`src/rtl/debounce_pulse_gen.sv`:
```
// Debouncer for a raw bouncing button: synchronizer, 4-state qualifier FSM,
// registered level/edge-pulse outputs and a saturating count of aborted transitions.
module debounce_pulse_gen #(
   parameter int SYNC_STAGES     = 2,
   parameter int DEBOUNCE_CYCLES = 16,
   parameter int GLITCH_W        = 8
) (
   input  logic                clk,
   input  logic                reset_n,
   input  logic                btn_in,
   output logic                level_o,
   output logic                rise_pulse_o,
   output logic                fall_pulse_o,
   output logic                busy_o,
   output logic [GLITCH_W-1:0] glitch_cnt_o
);

   localparam int CW = $clog2(DEBOUNCE_CYCLES);
   localparam logic [CW-1:0] CNT_LAST = CW'(DEBOUNCE_CYCLES - 1);

   typedef enum logic [1:0] {
      IDLE_LOW  = 2'd0,
      WAIT_HIGH = 2'd1,
      IDLE_HIGH = 2'd2,
      WAIT_LOW  = 2'd3
   } state_t;

   logic [SYNC_STAGES-1:0] sync_q;
   logic [SYNC_STAGES-1:0] sync_d;
   logic                   s;
   state_t                 state_q;
   logic [CW-1:0]          cnt_q;
   logic                   level_q;
   logic                   rise_q;
   logic                   fall_q;
   logic                   busy_q;
   logic [GLITCH_W-1:0]    glitch_q;

   assign sync_d = {sync_q[SYNC_STAGES-2:0], btn_in};
   assign s      = sync_q[SYNC_STAGES-1];

   always_ff @(posedge clk or negedge reset_n) begin
      if (!reset_n) begin
         sync_q <= '0;
      end else begin
         sync_q <= sync_d;
      end
   end

   // Pulses default low every cycle so they can only ever last one clock.
   always_ff @(posedge clk or negedge reset_n) begin
      if (!reset_n) begin
         state_q  <= IDLE_LOW;
         cnt_q    <= '0;
         level_q  <= 1'b0;
         rise_q   <= 1'b0;
         fall_q   <= 1'b0;
         busy_q   <= 1'b0;
         glitch_q <= '0;
      end else begin
         rise_q <= 1'b0;
         fall_q <= 1'b0;
         case (state_q)
            IDLE_LOW: begin
               if (s) begin
                  state_q <= WAIT_HIGH;
                  busy_q  <= 1'b1;
                  cnt_q   <= CW'(1);
               end
            end
            WAIT_HIGH: begin
               if (!s) begin
                  state_q <= IDLE_LOW;
                  busy_q  <= 1'b0;
                  cnt_q   <= '0;
                  if (glitch_q != '1) glitch_q <= glitch_q + 1'b1;
               end else if (cnt_q == CNT_LAST) begin
                  state_q <= IDLE_HIGH;
                  busy_q  <= 1'b0;
                  cnt_q   <= '0;
                  level_q <= 1'b1;
                  rise_q  <= 1'b1;
               end else begin
                  cnt_q <= cnt_q + 1'b1;
               end
            end
            IDLE_HIGH: begin
               if (!s) begin
                  state_q <= WAIT_LOW;
                  busy_q  <= 1'b1;
                  cnt_q   <= CW'(1);
               end
            end
            WAIT_LOW: begin
               if (s) begin
                  state_q <= IDLE_HIGH;
                  busy_q  <= 1'b0;
                  cnt_q   <= '0;
                  if (glitch_q != '1) glitch_q <= glitch_q + 1'b1;
               end else if (cnt_q == CNT_LAST) begin
                  state_q <= IDLE_LOW;
                  busy_q  <= 1'b0;
                  cnt_q   <= '0;
                  level_q <= 1'b0;
                  fall_q  <= 1'b1;
               end else begin
                  cnt_q <= cnt_q + 1'b1;
               end
            end
            default: begin
               state_q <= IDLE_LOW;
               busy_q  <= 1'b0;
               cnt_q   <= '0;
            end
         endcase
      end
   end

   assign level_o      = level_q;
   assign rise_pulse_o = rise_q;
   assign fall_pulse_o = fall_q;
   assign busy_o       = busy_q;
   assign glitch_cnt_o = glitch_q;

endmodule

```
`config.mk`:
```
export PLATFORM = ihp-sg13g2
export DESIGN_NAME = debounce_pulse_gen
export DESIGN_NICKNAME = d
export VERILOG_FILES = /design/src/rtl/debounce_pulse_gen.sv
export SDC_FILE = /design/constraint.sdc
export NUM_CORES = 1
export LEC_CHECK = 0
export BUFFER_PORTS_ARGS = -buffer_cell sg13g2_buf_4
export CORE_MARGIN = 20
export CORE_UTILIZATION = 26
export CTS_CLUSTER_SIZE = 4
export DETAILED_ROUTE_END_ITERATION = 8
export GPL_ROUTABILITY_DRIVEN = 0
export GPL_TIMING_DRIVEN = 0
export PLACE_DENSITY = 0.49
export SLEW_MARGIN = 20
export SYNTH_ARGS = -nofsm -noshare
export SYNTH_HDL_FRONTEND = slang
export SYNTH_SLANG_ARGS = --single-unit
```
`constraint.sdc`:
```
create_clock -name clk -period 1.5 [get_ports clk]
set_clock_uncertainty 0.15 [all_clocks]
set_input_delay 0.3 -clock clk [delete_from_list [all_inputs] [get_ports clk]]
set_output_delay 0.3 -clock clk [all_outputs]
set_load 0.02 [all_outputs]
```
; ---- Yosys cells after proc, flatten, opt, wreduce, memory -nomap -nowiden
; Cells that the tools add are included.
[op_classes]
add_sub_neg = 2
n_reduce_logical = 6
n_eq_ne = 15
n_mux = 33
[ops]
columns = cell, count
row1 = 8-bit two-way mux, 3
row2 = 4-bit two-way mux, 5
row3 = 2-bit inequality test (second input constant), 8
row4 = 4-bit one-hot mux with 4 select lines, 1
row5 = 8-bit one-hot mux with 2 select lines, 1
row6 = 1-bit two-way mux, 14
row7 = 2-bit two-way mux, 6
row8 = 8-bit by 1-bit adder with 8-bit output (second input constant), 1
row9 = 8-bit inequality test (second input constant), 1
row10 = 2-bit one-hot mux with 4 select lines, 1
row11 = 3-bit inequality test (second input constant), 2
row12 = 5-bit AND reduction, 1
row13 = 4-bit by 1-bit adder with 4-bit output (second input constant), 1
row14 = 2-bit == test (second input constant), 2
row15 = 4-bit == test (second input constant), 1
row16 = 1-bit one-hot mux with 4 select lines, 1
row17 = 4-bit AND reduction, 1
row18 = 3-bit AND reduction, 1
row19 = 2-bit by 1-bit == test with 1-bit output (second input constant), 1
row20 = 2-bit zero test, 1
row21 = 1-bit one-hot mux with 2 select lines, 1
row22 = 2-bit AND reduction, 1
row23 = 2-bit nonzero test, 1
[totals]
out_inout_bits = 12
ff_bits = 20
elab_cells = 64

; ---- Logic depth before layout (Yosys ltp)
[logic_depth]
word_depth = 4
mapped_depth = 4
depth_no_buf = 4

; ---- Worst setup path before layout
; No wires, ideal clock.
[synth_timing]
kind = reg-to-reg
start = register glitch_q[0], in the netlist glitch_cnt_o[0]
end = register glitch_q[6], in the netlist glitch_cnt_o[6]
stages_incl_launch_ff = 5
arrival_time_ns = 0.851
setup_slack_ns = 0.379
synth_period_minus_slack_ns = 1.121
path_cell_list = dfrbpq_1 -> nand4_1 -> nor3_2 -> nand3_1 -> mux2_1
[synth_via]
elab_chain_len = 4
word_cells_on_any_way = 6
[synth_lines]
columns = element, line_no
row1 = start: declaration, 37  ; logic [GLITCH_W-1:0] glitch_q;
row2 = start signal: assignment, 76  ; if (glitch_q != '1) glitch_q <= glitch_q + 1'b1;
row3 = start signal: assignment, 99  ; if (glitch_q != '1) glitch_q <= glitch_q + 1'b1;
row4 = 8-bit by 1-bit adder with 8-bit output or 8-bit inequality test (tied branches), "76, 99"
row5 = 8-bit two-way mux (*), "76, 99"
row6 = 8-bit two-way mux (on tied branches), "95, 72"
row7 = 8-bit one-hot mux with 2 select lines (*), 63  ; case (state_q)
; Mark *: on every way between the ends. The rest lies on a longest branch, timed or not. The select of a mux whose other input is x is not followed.
; A chain may end at the register's enable or synchronous reset.

; ---- Final worst setup path
[layout_timing]
start = register sync_q[1]
end = register glitch_q[6], in the netlist glitch_cnt_o[6]
[layout_via]
elab_chain_len = 2
word_cells_on_any_way = 3
[layout_lines]
columns = element, line_no
row1 = start: declaration, 28  ; logic [SYNC_STAGES-1:0] sync_q;
row2 = start signal: assignment, 46  ; sync_q <= sync_d;
row3 = 2-bit inequality test (no source line), -
row4 = 3-bit AND reduction (no source line) (*), -
; Mark *: on every way between the ends. The rest lies on a longest branch, timed or not.

==> flow_metrics.env <==
export IMPL_placement_io_buffers=14
export IMPL_syn_nets=86
export IMPL_worst_hold_stages=0
export IMPL_grtUsageTotal_pct=2.76
export IMPL_cell_area_synth_um2=1600
export IMPL_synth_compound_gate_area_share_pct=7.94
export IMPL_synth_seq_area_share_pct=61.2
export IMPL_pwr_density_cell_nw_per_um2=688
export IMPL_antenna_cells=0
export IMPL_number_of_global_route_vias_before_repair=647
export IMPL_tns_ns=0
export IMPL_multiInputGateArea_um2=588
export IMPL_drt_first_iter_violations=17
export IMPL_routed_wire_length_per_instance_um=24.7
export IMPL_dpl_cell_area_um2=1830
export IMPL_ys_ff_latch=20
export IMPL_run_status="complete, no violations"
export IMPL_final_design_area_no_fill_um2=1900
export IMPL_total_leakage_power_nw=258
export IMPL_clock_tree_root="sg13g2_buf_4"
export IMPL_slew_headroom_pct=88.4
export IMPL_clk_transition_reported_paths_ns=0.04
export IMPL_dp_slack_ns=0.222
export IMPL_maximum_number_of_buffers_from_clock_root_to_sink=2
export IMPL_final_fill_count=396
export IMPL_final_min_clock_period_ns=1.28
export IMPL_synthesis_area_per_instance_um2=19.3
export IMPL_die_width_um=118
export IMPL_clock_sinks=20
export IMPL_cts_hold_repair_buffers=0
export IMPL_r2r_cells=4
export IMPL_drt_vias_per_instance=5.92
export IMPL_hold_class="reg2reg"
export IMPL_drtAntennaViolNets=0
export IMPL_layout_common_cells="sg13g2_dfrbpq_1 (20), sg13g2_buf_4 (19), sg13g2_nor2_1 (10), sg13g2_o21ai_1 (10), sg13g2_nand3_1 (8)"
export IMPL_rsz0062_at_grt="no"
export IMPL_finalPower_mw=1.31
export IMPL_finalHoldViolations=0
export IMPL_ctsHtreeMaxLevel=2
export IMPL_cap_viol_max_count=0
export IMPL_cts_made_buffers=5
export IMPL_postSynthCellCount=83
export IMPL_antenna_found_initial=0
export IMPL_timing_final_max_slew_violations=0
export IMPL_cp_max_fo=7
export IMPL_timing_fmax_ghz=0.782
export IMPL_regArea_um2=980
export IMPL_timing_worst_slew_pin_value_ns=0.291
export IMPL_post_synth_mux_area_share_pct=5.78
export IMPL_synthDistinctLibCells=16
export IMPL_reg2reg_setup_slack_ns=0.22
export IMPL_synth_simple_area_share_pct=18.5
export IMPL_cts_tree="done"
export IMPL_layout_cells_most_common="sg13g2_dfrbpq_1"
export IMPL_dr_total_vias=622
export IMPL_route_detailed_drc=0
export IMPL_row_count=20
export IMPL_grt_pass1_wl_um=4090
export IMPL_post_synth_xor_area_fraction_pct=4.54
export IMPL_worst_endpoint_arrival_ns=1.20
export IMPL_final_net_count=110
export IMPL_postRouteWirelength_um=2590
export IMPL_grt_max_degree=9
export IMPL_area_growth_pct=18.6
export IMPL_reg2reg_to="glitch_cnt_o[6]"
export IMPL_worst_ep_required_time_ns=1.42
export IMPL_leftover_overflow_at_the_end_of_global_routing=0
export IMPL_well_tap_count=0
export IMPL_vdd_ir_drop_worst_mv=6.00
export IMPL_die_height_um=118
export IMPL_min_from="sync_q[0]"
export IMPL_largest_family_of_logic_cells_by_synthesized_area="simple AND/OR/NAND/NOR gates"
export IMPL_final_number_of_setup_violating_endpoints=0
export IMPL_post_dp_hpwl_um=1940
export IMPL_finalCritPeriodShare_pct=85.3
export IMPL_clock_latency_ns=0.19
export IMPL_design_core_area_um2=5910
export IMPL_start_kind="register"
export IMPL_rr_startpoint="sync_q[1]"
export IMPL_postCtsSetupBuffers=0
export IMPL_boundaryPins=15
export IMPL_fraction_of_layout_instances_using_a_drive_strength_above_1_pct=20.0
export IMPL_setup_slack_ns=0.221
export IMPL_fanout_violations=0
export IMPL_end_point_of_the_worst_hold_path="sync_q[1]"
export IMPL_initial_core_util_pct=27.1
export IMPL_detailedRoute_firstPassIterationCount=2
export IMPL_worst_setup_path_end_kind="register"
export IMPL_crit_type="reg2reg"
export IMPL_cts_repair_resized=0
export IMPL_ys_warnings_count=1
export IMPL_die_area_um2=14000
==> power breakdown <==
| group | total (mW) | internal [mW] | switching (mW) |
|---|---|---|---|
| Sequential | 0.879 | 0.813 | 0.0651 |
| Clock | 0.238 | 0.122 | 0.116 |
| Combinational | 0.189 | 0.0999 | 0.0891 |
==> through the flow <==
| step | hold WS [ns] | util [%] | cells |
|---|---|---|---|
| floorplan | 0.0336 | - | 83 |
| global placement | 0.0362 | 30.5 | 97 |
| detailed placement | 0.0365 | 30.9 | 100 |
| CTS | 0.0417 | 32.1 | 105 |
| global route | 0.0321 | 32.1 | 105 |
| finish | 0.0461 | 32.1 | 105 |
==> registers in the layout, summed over array words and instances (netlist names) <==
| register | count |
|---|---|
| level_o | 1 |
| busy_o | 1 |
| glitch_cnt_o | 8 |
| cnt_q | 4 |
| rise_pulse_o | 1 |
| state_q | 2 |
| fall_pulse_o | 1 |
| sync_q | 2 |
==> cell usage after synthesis (all sizes together) <==
cell type,n,area [um^2]
a21oi,4,36.3
inv,6,32.7
mux2,5,92.5
nand4,3,32.7
nor3,1,16.3
o21ai,10,90.7
and3,1,12.7
xnor2,1,14.5
and2,1,9.07
nand3,8,72.6
dfrbpq,20,980
and4,2,29.0
nor2,10,72.6
xor2,4,58.1
nand2,7,50.8
==> worst max-delay path: stages (launching register included) <==
cell and delay [ns]:
sg13g2_dfrbpq_1 0.25, sg13g2_xor2_1 0.22, sg13g2_nor3_2 0.21, sg13g2_nand3_1 0.17
sg13g2_mux2_1 0.16
==> per-layer routing <==
layer | global-route usage, % | up-vias | routed length, um
Metal3 | 4.56 | 5 | 1190
Metal2 | 6.78 | 267 | 1370
Metal1 | - | 350 | -
Metal4 | 0 | 0 | 33
Metal5 | 0 | - | 0
==> final cells by class <==
type                       count  area share (%)
sequential                    20            51.6
timing repair buffer          17            11.9
inverter                       6            1.72
multi-input combinational     57            31.0
clock buffer                   5            3.82
==> how the worst max path moves through the flow <==
stage / startpoint / end / slack, ns
after floorplan: glitch_cnt_o[0] / glitch_cnt_o[6] / 0.38
after global placement: sync_q[1] / glitch_cnt_o[6] / 0.25
after detailed placement: sync_q[1] / glitch_cnt_o[6] / 0.22
after CTS: sync_q[1] / glitch_cnt_o[6] / 0.21
after global routing: sync_q[1] / glitch_cnt_o[6] / 0.14
final: sync_q[1] / glitch_cnt_o[6] / 0.22
==> cell families after synthesis <==
family / count (synthesis)
AOI/OAI and AO/OA: 14
xor gates and xnor gates: 5
buffers and inverters: 6
DFF: 20
muxes: 5
and+or+nand+nor: 33
Note: power is estimated with default switching activity, not from simulation.
